File: src/rtl/pf_iod_lvds_tx_pkg.sv
// Shared types and constants for the PolarFire LVDS TX lane sequencer.
package pf_iod_lvds_tx_pkg;

    typedef enum logic [2:0] {
        ST_WAIT_LOCK = 3'd0,
        ST_PAUSE     = 3'd1,
        ST_SYNC_RST  = 3'd2,
        ST_TRAIN     = 3'd3,
        ST_DATA      = 3'd4
    } tx_state_e;

    localparam logic [7:0] TRAIN_PATTERN_DEF = 8'h0F;
    localparam logic [7:0] IDLE_PATTERN_DEF  = 8'h00;

    // The counter is loaded with count-1, so it never has to hold max_count itself.
    function automatic int cnt_width(input int max_count);
        return (max_count < 2) ? 1 : $clog2(max_count);
    endfunction

endpackage

File: src/rtl/pf_iod_lvds_tx_lane_seq_if.sv
// User word stream into the TX lane sequencer (valid/ready, no backpressure in DATA).
interface pf_iod_lvds_tx_lane_seq_if #(
    parameter int DATA_WIDTH = 8
);
    logic [DATA_WIDTH-1:0] S_DATA;
    logic                  S_VALID;
    logic                  S_READY;

    modport master (output S_DATA, output S_VALID, input  S_READY);
    modport slave  (input  S_DATA, input  S_VALID, output S_READY);
endinterface

File: src/rtl/pf_iod_lvds_tx_lock_sync.sv
// Two-flop synchronizer bringing the asynchronous PLL lock into the fabric clock domain.
module pf_iod_lvds_tx_lock_sync (
    input  logic clk_i,
    input  logic rst_i,
    input  logic async_i,
    output logic sync_o
);
    logic meta_q;
    logic sync_q;

    // Synchronizer chain, cleared by reset.
    always_ff @(posedge clk_i) begin
        if (rst_i) begin
            meta_q <= 1'b0;
            sync_q <= 1'b0;
        end else begin
            meta_q <= async_i;
            sync_q <= meta_q;
        end
    end

    assign sync_o = sync_q;
endmodule

File: src/rtl/pf_iod_lvds_tx_lane_seq.sv
// Bring-up sequencer and word launcher for one PolarFire LVDS TX lane:
// lock -> clock pause -> gearbox sync reset -> training -> user data.
module pf_iod_lvds_tx_lane_seq
    import pf_iod_lvds_tx_pkg::*;
#(
    parameter int                    DATA_WIDTH      = 8,
    parameter int                    PAUSE_CYCLES    = 4,
    parameter int                    SYNC_RST_CYCLES = 8,
    parameter int                    TRAIN_WORDS     = 64,
    parameter logic [DATA_WIDTH-1:0] TRAIN_PATTERN   = DATA_WIDTH'(TRAIN_PATTERN_DEF),
    parameter logic [DATA_WIDTH-1:0] IDLE_PATTERN    = DATA_WIDTH'(IDLE_PATTERN_DEF)
) (
    input  logic                      FAB_CLK,
    input  logic                      RESET,
    input  logic                      PLL_LOCK,
    input  logic                      TX_EN,
    pf_iod_lvds_tx_lane_seq_if.slave  s_if,
    output logic                      HS_IO_CLK_PAUSE,
    output logic                      TX_SYNC_RST,
    output logic [DATA_WIDTH-1:0]     TXD,
    output logic                      LINK_UP
);
    localparam int MAX_A   = (PAUSE_CYCLES > SYNC_RST_CYCLES) ? PAUSE_CYCLES : SYNC_RST_CYCLES;
    localparam int MAX_CNT = (MAX_A > TRAIN_WORDS) ? MAX_A : TRAIN_WORDS;
    localparam int CW      = cnt_width(MAX_CNT);

    localparam logic [CW-1:0] PAUSE_LOAD = CW'(PAUSE_CYCLES - 1);
    localparam logic [CW-1:0] SYNC_LOAD  = CW'(SYNC_RST_CYCLES - 1);
    localparam logic [CW-1:0] TRAIN_LOAD = CW'(TRAIN_WORDS - 1);

    tx_state_e             state_q, state_d;
    logic [CW-1:0]         cnt_q, cnt_d;
    logic                  pause_q, pause_d;
    logic                  sync_rst_q, sync_rst_d;
    logic [DATA_WIDTH-1:0] txd_q, txd_d;
    logic                  s_ready_q, s_ready_d;
    logic                  link_up_q, link_up_d;
    logic                  lock_s;
    logic                  lock_ok;

    pf_iod_lvds_tx_lock_sync u_lock_sync (
        .clk_i   (FAB_CLK),
        .rst_i   (RESET),
        .async_i (PLL_LOCK),
        .sync_o  (lock_s)
    );

    assign lock_ok = lock_s & TX_EN;

    // State, counter and output registers; outputs follow the next state on the same edge.
    always_ff @(posedge FAB_CLK) begin
        if (RESET) begin
            state_q    <= ST_WAIT_LOCK;
            cnt_q      <= '0;
            pause_q    <= 1'b1;
            sync_rst_q <= 1'b1;
            txd_q      <= '0;
            s_ready_q  <= 1'b0;
            link_up_q  <= 1'b0;
        end else begin
            state_q    <= state_d;
            cnt_q      <= cnt_d;
            pause_q    <= pause_d;
            sync_rst_q <= sync_rst_d;
            txd_q      <= txd_d;
            s_ready_q  <= s_ready_d;
            link_up_q  <= link_up_d;
        end
    end

    // Next-state logic; losing lock or enable wins over any count expiry.
    always_comb begin
        state_d = state_q;
        cnt_d   = cnt_q;
        if (!lock_ok) begin
            state_d = ST_WAIT_LOCK;
            cnt_d   = '0;
        end else begin
            case (state_q)
                ST_WAIT_LOCK: begin
                    state_d = ST_PAUSE;
                    cnt_d   = PAUSE_LOAD;
                end
                ST_PAUSE: begin
                    if (cnt_q == '0) begin
                        state_d = ST_SYNC_RST;
                        cnt_d   = SYNC_LOAD;
                    end else begin
                        cnt_d = cnt_q - CW'(1);
                    end
                end
                ST_SYNC_RST: begin
                    if (cnt_q == '0) begin
                        state_d = ST_TRAIN;
                        cnt_d   = TRAIN_LOAD;
                    end else begin
                        cnt_d = cnt_q - CW'(1);
                    end
                end
                ST_TRAIN: begin
                    if (cnt_q == '0) begin
                        state_d = ST_DATA;
                        cnt_d   = '0;
                    end else begin
                        cnt_d = cnt_q - CW'(1);
                    end
                end
                ST_DATA: begin
                    state_d = ST_DATA;
                    cnt_d   = '0;
                end
                default: begin
                    state_d = ST_WAIT_LOCK;
                    cnt_d   = '0;
                end
            endcase
        end
    end

    // Output decode from the next state; a TRAIN entry always restarts on the true pattern.
    always_comb begin
        pause_d    = 1'b1;
        sync_rst_d = 1'b1;
        txd_d      = '0;
        s_ready_d  = 1'b0;
        link_up_d  = 1'b0;
        case (state_d)
            ST_WAIT_LOCK: begin
                pause_d    = 1'b1;
                sync_rst_d = 1'b1;
            end
            ST_PAUSE: begin
                pause_d    = 1'b1;
                sync_rst_d = 1'b0;
            end
            ST_SYNC_RST: begin
                pause_d    = 1'b1;
                sync_rst_d = 1'b1;
            end
            ST_TRAIN: begin
                pause_d    = 1'b0;
                sync_rst_d = 1'b0;
                if ((state_q == ST_TRAIN) && (txd_q == TRAIN_PATTERN)) begin
                    txd_d = ~TRAIN_PATTERN;
                end else begin
                    txd_d = TRAIN_PATTERN;
                end
            end
            ST_DATA: begin
                pause_d    = 1'b0;
                sync_rst_d = 1'b0;
                s_ready_d  = 1'b1;
                link_up_d  = 1'b1;
                if (s_ready_q && s_if.S_VALID) begin
                    txd_d = s_if.S_DATA;
                end else begin
                    txd_d = IDLE_PATTERN;
                end
            end
            default: begin
                pause_d    = 1'b1;
                sync_rst_d = 1'b1;
            end
        endcase
    end

    assign HS_IO_CLK_PAUSE = pause_q;
    assign TX_SYNC_RST     = sync_rst_q;
    assign TXD             = txd_q;
    assign LINK_UP         = link_up_q;
    assign s_if.S_READY    = s_ready_q;
endmodule

File: src/flat_wrapper.sv
// flat-port wrapper written by rule: the top's interface ports become plain ports
module pf_iod_lvds_tx_lane_seq_flat import pf_iod_lvds_tx_pkg::*;
#(
    parameter int                    DATA_WIDTH      = 8,
    parameter int                    PAUSE_CYCLES    = 4,
    parameter int                    SYNC_RST_CYCLES = 8,
    parameter int                    TRAIN_WORDS     = 64,
    parameter logic [DATA_WIDTH-1:0] TRAIN_PATTERN   = DATA_WIDTH'(TRAIN_PATTERN_DEF),
    parameter logic [DATA_WIDTH-1:0] IDLE_PATTERN    = DATA_WIDTH'(IDLE_PATTERN_DEF)
)
  (FAB_CLK, RESET, PLL_LOCK, TX_EN, HS_IO_CLK_PAUSE, TX_SYNC_RST, TXD, LINK_UP, s_if_S_DATA, s_if_S_VALID, s_if_S_READY);
  pf_iod_lvds_tx_lane_seq_if #(.DATA_WIDTH(DATA_WIDTH)) s_if_i ();
  input  logic FAB_CLK;
  input  logic RESET;
  input  logic PLL_LOCK;
  input  logic TX_EN;
  output logic HS_IO_CLK_PAUSE;
  output logic TX_SYNC_RST;
  output logic [DATA_WIDTH-1:0] TXD;
  output logic LINK_UP;
  input wire logic [$bits(s_if_i.S_DATA)-1:0] s_if_S_DATA;
  input wire logic [$bits(s_if_i.S_VALID)-1:0] s_if_S_VALID;
  output wire logic [$bits(s_if_i.S_READY)-1:0] s_if_S_READY;
  assign s_if_i.S_DATA = s_if_S_DATA;
  assign s_if_i.S_VALID = s_if_S_VALID;
  assign s_if_S_READY = s_if_i.S_READY;
  pf_iod_lvds_tx_lane_seq #(.DATA_WIDTH(DATA_WIDTH), .PAUSE_CYCLES(PAUSE_CYCLES), .SYNC_RST_CYCLES(SYNC_RST_CYCLES), .TRAIN_WORDS(TRAIN_WORDS), .TRAIN_PATTERN(TRAIN_PATTERN), .IDLE_PATTERN(IDLE_PATTERN)) u_core (.FAB_CLK(FAB_CLK), .RESET(RESET), .PLL_LOCK(PLL_LOCK), .TX_EN(TX_EN), .s_if(s_if_i), .HS_IO_CLK_PAUSE(HS_IO_CLK_PAUSE), .TX_SYNC_RST(TX_SYNC_RST), .TXD(TXD), .LINK_UP(LINK_UP));
endmodule
File: config.mk
export PLATFORM = asap7
export DESIGN_NAME = pf_iod_lvds_tx_lane_seq_flat
export DESIGN_NICKNAME = d
export VERILOG_FILES = /design/src/rtl/pf_iod_lvds_tx_pkg.sv /design/src/rtl/pf_iod_lvds_tx_lane_seq_if.sv /design/src/rtl/pf_iod_lvds_tx_lock_sync.sv /design/src/rtl/pf_iod_lvds_tx_lane_seq.sv /design/src/flat_wrapper.sv
export SDC_FILE = /design/constraint.sdc
export NUM_CORES = 1
export LEC_CHECK = 0
export BUFFER_PORTS_ARGS = -buffer_cell BUFx2_ASAP7_75t_R
export CAP_MARGIN = 30
export CORE_AREA = 1 1 6.2 6.4
export CORNER = BC
export DETAILED_ROUTE_END_ITERATION = 12
export DIE_AREA = 0 0 7.2 7.4
export PLACE_DENSITY = 0.78
export SYNTH_ARGS = -nofsm -noshare
export SYNTH_HDL_FRONTEND = slang
export SYNTH_SLANG_ARGS = --single-unit
File: constraint.sdc
# times in ps, capacitances in fF
create_clock -name FAB_CLK -period 269 [get_ports FAB_CLK]
set_clock_uncertainty 20 [all_clocks]
set_input_delay 53.8 -clock FAB_CLK [delete_from_list [all_inputs] [get_ports FAB_CLK]]
set_output_delay 53.8 -clock FAB_CLK [all_outputs]
set_load 1 [all_outputs]
-- Word-level counts from Yosys, hierarchy flattened
Index checks and enable logic that the tools add are counted.
- output and inout bits: 12
- word-level logic and storage cells: 41
- register bits after elaboration: 22
- reduce and logical (&&, ||, !) cells: 7
- equality and inequality tests: 8
- bitwise operators: 2
- $add $sub $neg: 1
- multiplexer cells: 15
- operator list (cell ; count):
    $pmux 6 s4 ; 1
    $mux 6 ; 3
    $mux 8 ; 2
    $pmux 8 s2 ; 1
    $pmux 3 s5 ; 1
    $mux 3 ; 4
    $eq 3x2->1 const B ; 3
    $eq 8x4->1 const B ; 1
    $eq 3x1->1 const B ; 2
    $eq 3x3->1 const B ; 2
    $logic_not 6->1 ; 1
    $sub 6x1->6 const B ; 1
    $reduce_or 2->1 ; 2
    $logic_not 3->1 ; 1
    $mux 1 ; 3
    $reduce_or 3->1 ; 1
    $logic_and 1x1->1 ; 2
    $and 1x1->1 ; 1
    $not 1->1 ; 1

-- Logic depth before layout (Yosys ltp)
Gate-level depths: netlist of the first run.
- word-level depth: 7
- depth in mapped cells: 7

-- Cells and area by module
From an unflattened synthesis of the first run, not the netlist that was laid out.
- cells, all modules: 115
- area, all modules: 14.930 µm²
- by module, submodules not included (module ; sequential area each (µm²) ; cells each ; area an instance (µm²) ; times used):
    pf_iod_lvds_tx_lane_seq ; 5.540 ; 109 ; 14.011 ; 1
    pf_iod_lvds_tx_lock_sync ; 0.583 ; 6 ; 0.919 ; 1

-- Worst setup path before layout of the first run
Ideal clock, no wire load.
- path kind: register to register
- start point: reg u_core.cnt_q[3]
- end point: reg u_core.txd_q[4], in the netlist u_core.TXD[4]
- setup slack: 48.9 ps
- required time: 233.9 ps
- cell stages (with the launch flop): 8
- data arrival time: 185.0 ps
- buffers on the path: 2
- period minus slack after synthesis: 220.1 ps
- cell sequence: DFFHQNx1 > AND5x2 > AND5x1 > OA211x2 > BUFx6f > AO21x2 > BUFx6f > OA21x2
- cells in the longest elaborated chain, start to end: 6
- elaborated cells between the ends (all ways): 9
- those cells by class: 2 x eq/ne; 6 x mux; 1 x reduce/logical
- ends and longest elaborated chain (what ; RTL line ; source):
    start: declaration ; pf_iod_lvds_tx_lane_seq.sv:32 ; logic [CW-1:0] cnt_q, cnt_d;
    start signal: assignment ; pf_iod_lvds_tx_lane_seq.sv:62 ; cnt_q <= cnt_d;
    $logic_not 6->1 * ; pf_iod_lvds_tx_lane_seq.sv:85, pf_iod_lvds_tx_lane_seq.sv:93, pf_iod_lvds_tx_lane_seq.sv:101 ;
    $mux 3, on equally long branches ; pf_iod_lvds_tx_lane_seq.sv:101, pf_iod_lvds_tx_lane_seq.sv:85, pf_iod_lvds_tx_lane_seq.sv:93 ;
    $pmux 3 s5 * ; pf_iod_lvds_tx_lane_seq.sv:79 ; case (state_q)
    $mux 3 * ; pf_iod_lvds_tx_lane_seq.sv:75 ; if (!lock_ok) begin
    $eq 3x3->1 / $eq 3x2->1 (equally long branches) ; pf_iod_lvds_tx_lane_seq.sv:127 ; case (state_d)
    $pmux 8 s2 * ; pf_iod_lvds_tx_lane_seq.sv:127 ;
    end signal: assignment ; pf_iod_lvds_tx_lane_seq.sv:65 ; txd_q <= txd_d;
    end: declaration ; pf_iod_lvds_tx_lane_seq.sv:35 ; logic [DATA_WIDTH-1:0] txd_q, txd_d;
Mark *: on every way between the ends. The rest lies on a longest branch, timed or not.
A chain may end at the register's enable or synchronous reset.

-- Worst setup path after layout of the first run
- start point: reg u_core.cnt_q[0]
- end point: reg u_core.txd_q[5], in the netlist u_core.TXD[5]
Same word-level chain as after synthesis.

==> flow_summary_export.csv, run 1 <==
group,metric,value,unit
hold_path,hold_depth,2,
critical_path,worstRegToRegCells,5,
timing,hold_viol_final,0,
power,power_density,11200,nW/um^2
floorplanning,core,26.3,um^2
critical_path,cp.arrival,230,ps
critical_path,r2r_start,"u_core.cnt_q[0]$_SDFF_PP0_",
power,internal-power,0.143,mW
placement,dp_hpwl,174,um
drt,wl_m3,98,um
floorplanning,initial_core_util,0.517,
timing,min_period,222,ps
clocking,cts-htree-levels,1,
floorplanning,die-width,7.20,um
floorplanning,fp.dieArea,53.3,um^2
power,switching_share,0.219,
yosys,async_flop_share,0,
floorplanning,io_pins,25,
clocking,cts_root_buffer,"BUFx2",
floorplanning,rows,19,
placement,place_congestion,0.504,
timing,rsz0062_at_grt,"no",
hold_path,min_delay_worst_endpoint,"u_core.u_lock_sync.sync_o$_SDFF_PP0_",
cells_and_area,diodes,0,
global_routing,grt-ovfl-total,0,
clocking,ctsHoldBuffers,0,
power,pwr-share-seq,0.647,
timing,setup-violations-final,0,
drt,wirelength,210,um
critical_path,startpoint_type,"flop",
timing,slew_violations,0,
clocking,cts.repair.resized,0,
timing,fin_setup_tns,0,ps
job,drv_cap,0,
drt,highest_layer,"M5",
global_routing,grt_pass1_vias,924,
clocking,path_clk_slew,25,ps
yosys,synthTopCellsByArea,"DFFHQNx1, AND2x2, OA21x2",
clocking,cts_tree,"done",
drt,drt_iter0_drc,10,
drt,routed-wl-m4,16,um
yosys,synth_flop_cell,"DFFHQNx1",
drt,drc,0,
clocking,cts_setup_buffers,0,
cells_and_area,fin_nets,140,
critical_path,critPathRequiredTime,277,ps
critical_path,crit_type,"flop to flop",
power,combPwrFrac,0.047,
drt,wl_per_cell,1.28,um
yosys,syn_area,13.6,um^2
hold_path,min_from,"RESET",
yosys,yosysTopAreaCell,"DFFHQNx1",
timing,worst_slew_pin_slew,40.5,ps
clocking,ctsLongestPathBuffers,2,
critical_path,crit_fanout,6,
cells_and_area,drive_above_1_share,0.508,
global_routing,grt_util_all_layers,0.0560,
placement,port_buffers,24,
clocking,insertion_delay,34,ps
power,power_switching,0.0400,mW
clocking,cts_buffers,3,
hold_path,min-delay-path-class,"input port to flop",
yosys,ys_seq_area_frac,0.450,
yosys,ys_warn_count,1,
drt,vias,896,
status,status,"complete, no violations",
global_routing,grt_max_degree,12,
placement,dpl_cell_area,16.0,um^2
cells_and_area,syn2layout_area_growth,19.9,%
yosys,synth_top_area_frac,0.450,
power,clkPwrFrac,0.305,
yosys,synth_fp_nets,115,
timing,final.period_utilization,0.827,
global_routing,grt_pass1_wl,375,um
cells_and_area,fill_cells,152,
power,leakage,10.4,nW
critical_path,end_kind,"flop",
floorplanning,die_y,7.40,um
yosys,syn_inst,102,
critical_path,r2r-end,"u_core.TXD[5]$_SDFF_PP0_",
critical_path,r2r_slack,47,ps
drt,wirelength_m2,80,um
cells_and_area,stdcell_area,16.3,um^2
drt,drt_pass1_iterations,2,
timing,fmax,4490,MHz
yosys,ys_ff_latch,21,
power,ir_drop,5450,uV
clocking,clkSinkCount,21,
yosys,avgSynthCellArea,0.134,um^2
timing,relSlewSlack,0.873,
drt,avgViaCountPerCell,5.46,
drt,antenna_left,0,
yosys,ys_types,22,
==> worst max-delay path: stages (launching register included) <==
cell and delay, ps:
DFFHQNx1 53, AND5x2 29, NAND3x1 25, AND4x2 32, AND5x1 36, OA21x2 20
==> synthesized netlist by cell type (3+ instances only) <==
cell type and number:
INVx1 16, OA21x2 10, AND2x2 16, NOR2x1 4, AND3x1 7, OA211x2 4, NAND2x1 3, DFFHQNx1 21
==> state kept, by name, indices dropped and copies added (netlist names) <==
signal	count
u_core.state_q	3
u_core.u_lock_sync.meta_q	1
u_core.cnt_q	6
u_core.u_lock_sync.sync_o	1
u_core.TXD	8
u_core.HS_IO_CLK_PAUSE	1
u_core.TX_SYNC_RST	1
==> worst max-delay path by stage <==
stage | start | end | slack [ps] | depth (start not counted)
6_report | u_core.cnt_q[0]$_SDFF_PP0_ | u_core.TXD[5]$_SDFF_PP0_ | 47 | 5
5_1_grt | u_core.cnt_q[0]$_SDFF_PP0_ | u_core.TXD[5]$_SDFF_PP0_ | 39 | 5
4_1_cts | u_core.cnt_q[0]$_SDFF_PP0_ | u_core.TXD[5]$_SDFF_PP0_ | 47 | 5
3_5_place_dp | u_core.cnt_q[0]$_SDFF_PP0_ | u_core.TXD[5]$_SDFF_PP0_ | 45 | 5
3_3_place_gp | u_core.cnt_q[0]$_SDFF_PP0_ | u_core.TXD[6]$_SDFF_PP0_ | 48 | 5
2_1_floorplan | u_core.cnt_q[3]$_SDFF_PP0_ | u_core.TXD[4]$_SDFF_PP0_ | 49 | 7
==> layer usage <==
metal  vias up  global-route usage
M7           -                   0
M2         460               0.108
M5           0              0.0310
M4          18              0.0295
M3          36               0.109
M1         382                   -
M6           0                   0
==> cell families (layout without fill, tap and decap cells) <==
logic type,after synthesis,count (layout),share of synthesized area
buffers and inverters,20,44,0.0835
AO/OA/AOI/OAI,20,20,0.160
flip-flops,21,21,0.450
AND/OR/NAND/NOR,39,39,0.284
XOR/XNOR,2,2,0.0236
==> power by group through the flow <==
| stage | clock [mW] | sequential (mW) | combinational, mW |
|---|---|---|---|
| finish | 0.0559 | 0.118 | 0.00869 |
| global route | 0.0591 | 0.119 | 0.00906 |
| CTS | 0.0562 | 0.118 | 0.00870 |
| global placement | 0 | 0.123 | 0.00859 |
| detailed placement | 0 | 0.123 | 0.00868 |
| floorplan | 0 | 0.123 | 0.00437 |
==> area by class of cell <==
class / instances / area (um^2) / area share
Inverter: 16 / 0.700 / 0.0429
Tap cell: 38 / 1.11 / 0.0679
Clock buffer: 4 / 0.292 / 0.0179
Multi-Input combinational cell: 61 / 6.36 / 0.389
Timing Repair Buffer: 24 / 1.75 / 0.107
Sequential cell: 21 / 6.12 / 0.375
==> cell usage in the layout (no fill, tap or decap), types with 3 or more instances in the layout <==
cell type and instances:
INVx1 16, AND3x1 7, AND2x2 16, OA21x2 10
DFFHQNx1 21, BUFx2 28, NAND2x1 3, OA211x2 4
NOR2x1 4
==> through the flow <==
stage	hold slack (ps)	cells	power (mW)	setup WS, ps	utilization
after floorplan	12.4	102	0.127	48.9	-
after global placement	13.6	160	0.132	47.8	0.609
after detailed placement	13.5	160	0.132	44.7	0.609
after CTS	3.14	164	0.183	47.0	0.620
after global routing	2.11	164	0.187	39.0	0.620
final	3.49	164	0.183	46.5	0.620
Note: power is estimated with default switching activity, not from simulation.
==> run 2, diff against run 1 <==
==> constraint.sdc (replaced) <==
# times in ps, capacitances in fF
create_clock -name FAB_CLK -period 228 [get_ports FAB_CLK]
set_clock_uncertainty 20 [all_clocks]
set_input_delay 45.6 -clock FAB_CLK [delete_from_list [all_inputs] [get_ports FAB_CLK]]
set_output_delay 45.6 -clock FAB_CLK [all_outputs]
set_load 1 [all_outputs]
==> flow_summary_export.csv, run 2 (synthesis gave the netlist of run 1 again) <==
group,metric,value,unit
critical_path,r2r_slack,13,ps
cells_and_area,diodes,0,
cells_and_area,largest_register_ffs,8,
timing,worst_slew_pin_slew,37.5,ps
timing,final.period_utilization,0.944,
power,ir_drop,5760,uV
critical_path,cp_num_buf_inv,0,
drt,drc,0,
placement,dp_hpwl,172,um
drt,avgViaCountPerCell,5.27,
clocking,cts_root_buffer,"BUFx2",
timing,rsz0062_at_grt,"no",
clocking,cts_buffers,3,
floorplanning,initial_core_util,0.517,
hold_path,hold_depth,3,
cells_and_area,fin_nets,148,
drt,vias,906,
drt,antenna_left,0,
hold_path,min_from,"RESET",
floorplanning,die-width,7.20,um
cells_and_area,final_common_cell,"BUFx2",
global_routing,grt_pass1_vias,903,
global_routing,grt_max_degree,13,
timing,slew_violations,0,
timing,setup-violations-final,0,
timing,fin_setup_tns,0,ps
timing,min_period,215,ps
critical_path,critPathMaxStageDelay,49,ps
hold_path,min_delay_worst_endpoint,"u_core.u_lock_sync.sync_o$_SDFF_PP0_",
critical_path,r2r-end,"u_core.TXD[6]$_SDFF_PP0_",
clocking,insertion_delay,35,ps
timing,hold_viol_final,0,
timing,relSlewSlack,0.883,
floorplanning,fp.dieArea,53.3,um^2
clocking,path_clk_slew,28,ps
drt,wl_per_cell,1.23,um
drt,wirelength,211,um
hold_path,min-delay-path-class,"input port to flop",
cells_and_area,fill_cells,148,
critical_path,crit_fanout,6,
drt,drt_pass1_iterations,3,
floorplanning,rows,19,
global_routing,grt_util_all_layers,0.0547,
clocking,ctsLongestPathBuffers,2,
cells_and_area,stdcell_area,17.2,um^2
timing,fmax,4650,MHz
cells_and_area,ff_latch_area,6.12,um^2
critical_path,worstRegToRegCells,5,
clocking,clkSinkCount,21,
power,power_density,14200,nW/um^2
cells_and_area,drive_above_1_share,0.537,
cells_and_area,syn2layout_area_growth,26.0,%
critical_path,r2r_start,"u_core.cnt_q[2]$_SDFF_PP0_",
placement,port_buffers,24,
clocking,cts_tree,"done",
cells_and_area,most-common-layout-cells,"BUFx2, DFFHQNx1, INVx1, AND2x2, OA21x2",
floorplanning,core,26.3,um^2
critical_path,crit_slowest_cell,"DFFHQNx1",
critical_path,critPathTopFamily,"simple AND/OR/NAND/NOR gates",
placement,dpl_cell_area,16.6,um^2
job,drv_cap,0,
floorplanning,die_y,7.40,um
critical_path,crit_type,"flop to flop",
drt,drt_iter0_drc,20,
critical_path,cp.arrival,223,ps
clocking,cts-htree-levels,1,
cells_and_area,multi_input_area,6.36,um^2
status,status,"complete, no violations",
global_routing,grt-ovfl-total,0,
critical_path,startpoint_type,"flop",
critical_path,critPathRequiredTime,236,ps
power,leakage,11.6,nW
critical_path,crit_chain,"AND5x2 > AO21x1 > AND4x2 > AND5x1 > OA21x2",
floorplanning,io_pins,25,
placement,place_congestion,0.505,
critical_path,end_kind,"flop",
global_routing,grt_pass1_wl,360,um
clocking,cts.repair.resized,0,
==> run 2: worst max path at each step <==
stage                                from                       end  slack, ps  cells past startpoint
6_report       u_core.cnt_q[2]$_SDFF_PP0_  u_core.TXD[6]$_SDFF_PP0_         13                      5
5_1_grt        u_core.cnt_q[2]$_SDFF_PP0_  u_core.TXD[4]$_SDFF_PP0_          8                      5
4_1_cts        u_core.cnt_q[2]$_SDFF_PP0_  u_core.TXD[5]$_SDFF_PP0_         13                      5
3_5_place_dp   u_core.cnt_q[2]$_SDFF_PP0_  u_core.TXD[5]$_SDFF_PP0_         12                      5
3_3_place_gp   u_core.cnt_q[2]$_SDFF_PP0_  u_core.TXD[6]$_SDFF_PP0_         15                      5
2_1_floorplan  u_core.cnt_q[3]$_SDFF_PP0_  u_core.TXD[4]$_SDFF_PP0_          8                      7
==> run 2: worst register-to-register path, stage by stage, from the launching register on <==
cell	delay [ps]
DFFHQNx1	49
AND5x2	38
AO21x1	18
AND4x2	28
AND5x1	36
OA21x2	20
==> run 2: area by class of cell <==
type / count / area share
repair buffers: 32 / 0.141
flip-flops and latches: 21 / 0.357
multi-input cells: 61 / 0.370
well taps: 38 / 0.0646
clock buffers: 4 / 0.0263
inverters: 16 / 0.0408
==> run 2: metal layers <==
layer | up-vias | global-route usage | wire [um]
M1 | 398 | - | -
M6 | 0 | 0 | 0
M7 | - | 0 | 0
M2 | 450 | 0.102 | 75
M3 | 40 | 0.106 | 102
M4 | 18 | 0.0327 | 20
M5 | 0 | 0.0302 | 13
==> run 2: through the flow <==
stage | std cells | worst slack (ps) | hold WS, ps | util | power, mW
detailed placement | 166 | 12.4 | 14.0 | 0.629 | 0.156
global placement | 166 | 14.5 | 13.6 | 0.629 | 0.156
floorplan | 102 | 7.92 | 12.4 | - | 0.150
global route | 172 | 8.16 | 4.20 | 0.652 | 0.248
CTS | 172 | 13.1 | 4.72 | 0.652 | 0.244
finish | 172 | 12.7 | 4.93 | 0.652 | 0.243
==> run 2: where the power goes <==
part / leakage (nW) / internal (mW) / switching, mW
clock: 0.359 / 0.0476 / 0.0441
combinational: 7.84 / 0.00741 / 0.00463
sequential: 3.38 / 0.139 / 0.000508
total: 11.6 / 0.194 / 0.0492
==> run 2: timing repair <==
item	4_1_cts	5_1_grt
hold buffers	2	0
setup buffers	0	0
hold endpoints to repair	2	0
setup endpoints to repair	0	0
==> run 3, diff against run 2 <==
--- a/config.mk
+++ b/config.mk
@@ -5,13 +5,14 @@
 export SDC_FILE = /design/constraint.sdc
 export NUM_CORES = 1
 export LEC_CHECK = 0
-export BUFFER_PORTS_ARGS = -buffer_cell BUFx2_ASAP7_75t_R
+export BUFFER_PORTS_ARGS = -buffer_cell BUFx4_ASAP7_75t_R
 export CAP_MARGIN = 30
 export CORE_AREA = 1 1 6.2 6.4
 export CORNER = BC
 export DETAILED_ROUTE_END_ITERATION = 12
 export DIE_AREA = 0 0 7.2 7.4
 export PLACE_DENSITY = 0.78
+export REMOVE_ABC_BUFFERS = 1
 export SYNTH_ARGS = -nofsm -noshare
 export SYNTH_HDL_FRONTEND = slang
 export SYNTH_SLANG_ARGS = --single-unit
==> flow_summary_export.csv, run 3 (synthesis gave the netlist of run 1 again) <==
group,metric,value,unit
clocking,cts-htree-levels,1,
drt,drt_iter0_drc,5,
global_routing,grt_use_m2,0.105,
critical_path,end_kind,"flop",
placement,dp_cells,166,
drt,avgViaCountPerCell,5.52,
clocking,cts_tree,"done",
job,drv_cap,0,
floorplanning,die_y,7.40,um
critical_path,cp.arrival,224,ps
critical_path,crit_type,"flop to flop",
cells_and_area,syn2layout_area_growth,30.6,%
floorplanning,io_pins,25,
cells_and_area,fin_nets,147,
timing,final.period_utilization,0.951,
timing,slew_violations,0,
placement,place_congestion,0.517,
drt,wl_per_cell,1.26,um
global_routing,top_usage_layer,"M3",
hold_path,hold_depth,2,
clocking,cts_buffers,3,
placement,dp_hpwl,181,um
cells_and_area,largest_register_ffs,8,
power,ir_drop,5320,uV
timing,min_period,217,ps
critical_path,critPathMaxStageDelay,49,ps
drt,antenna_left,0,
placement,post-place-ws,12.0,ps
critical_path,startpoint_type,"flop",
status,status,"complete, no violations",
global_routing,grt_util_all_layers,0.0561,
global_routing,grt-ovfl-total,0,
critical_path,crit_slowest_cell,"DFFHQNx1",
cells_and_area,most-common-layout-cells,"BUFx4, DFFHQNx1, INVx1, AND2x2, OA21x2",
timing,fin_setup_tns,0,ps
timing,relSlewSlack,0.882,
timing,hold_ws,4.99,ps
floorplanning,core,26.3,um^2
floorplanning,initial_core_util,0.517,
critical_path,worstRegToRegCells,5,
timing,setup-violations-final,0,
clocking,path_clk_slew,28,ps
critical_path,critPathRequiredTime,235,ps
power,power.total,0.245,mW
drt,drc,0,
drt,wirelength,216,um
placement,port_buffers,24,
cells_and_area,stdcell_area,17.8,um^2
global_routing,grt_pass1_vias,955,
drt,drt_pass1_iterations,2,
clocking,ctsLongestPathBuffers,2,
drt,vias,944,
cells_and_area,final_common_cell,"BUFx4",
cells_and_area,diodes,0,
timing,worst_slack,11.1,ps
cells_and_area,finish.utilization,0.676,
placement,dpl_cell_area,17.3,um^2
critical_path,crit_fanout,6,
floorplanning,fp.dieArea,53.3,um^2
timing,hold_viol_final,0,
clocking,clkSinkCount,21,
timing,rsz0062_at_grt,"no",
power,power_density,13800,nW/um^2
timing,fmax,4610,MHz
global_routing,grt_util_m4,0.0231,
floorplanning,rows,19,
global_routing,grt_max_degree,13,
timing,worst_slew_pin_slew,37.7,ps
cells_and_area,drive_above_1_share,0.534,
hold_path,min-delay-path-class,"input port to flop",
global_routing,grt_pass1_wl,375,um
global_routing,use_m3,0.122,
clocking,cts_root_buffer,"BUFx2",
critical_path,crit_chain,"AND5x2 > AO21x1 > AND4x2 > AND5x1 > OA21x2",
clocking,insertion_delay,35,ps
power,leakage,12.5,nW
floorplanning,die-width,7.20,um
cells_and_area,final_cells,171,
[run 3: final cells by class]
class	count	area, um^2
Timing Repair Buffer	31	3.05
Fill cell	137	8.53
Sequential cell	21	6.12
Tap cell	38	1.11
Clock buffer	4	0.452
Multi-Input combinational cell	61	6.36
Inverter	16	0.700
[run 3: power breakdown]
part | internal, mW | switching, mW
Clock | 0.0476 | 0.0435
Combinational | 0.00998 | 0.00453
Sequential | 0.139 | 0.000511
Total | 0.196 | 0.0486
[run 3: worst max-delay path: cells and delay by family, from the launching register on]
family             cells  cell delay [ps]
DFF                    1               49
AOI/OAI and AO/OA      2               37
and+or+nand+nor        3              102
[run 3: per-layer routing]
metal	vias up	routed length, um	share of wire
M7	-	0	0
M6	0	0	0
M5	0	12	0.056
M4	18	17	0.079
M3	42	108	0.50
M2	488	78	0.36
M1	396	-	-
[run 3: worst paths after layout]
kind	startpoint	slack, ps	endpoint
worst max-delay path	u_core.cnt_q[2]$_SDFF_PP0_	11	u_core.TXD[5]$_SDFF_PP0_
worst min-delay path	PLL_LOCK	5	u_core.u_lock_sync.meta_q$_SDFF_PP0_
worst max register to register	u_core.cnt_q[2]$_SDFF_PP0_	11	u_core.TXD[5]$_SDFF_PP0_
worst min register to register	u_core.u_lock_sync.meta_q$_SDFF_PP0_	15	u_core.u_lock_sync.sync_o$_SDFF_PP0_
[run 3: timing repair]
item / 4_1_cts / 5_1_grt
hold buffers: 1 / 0
gates resized for setup: 0 / 0
setup buffers: 0 / 0
endpoints found under the hold margin: 1 / 0
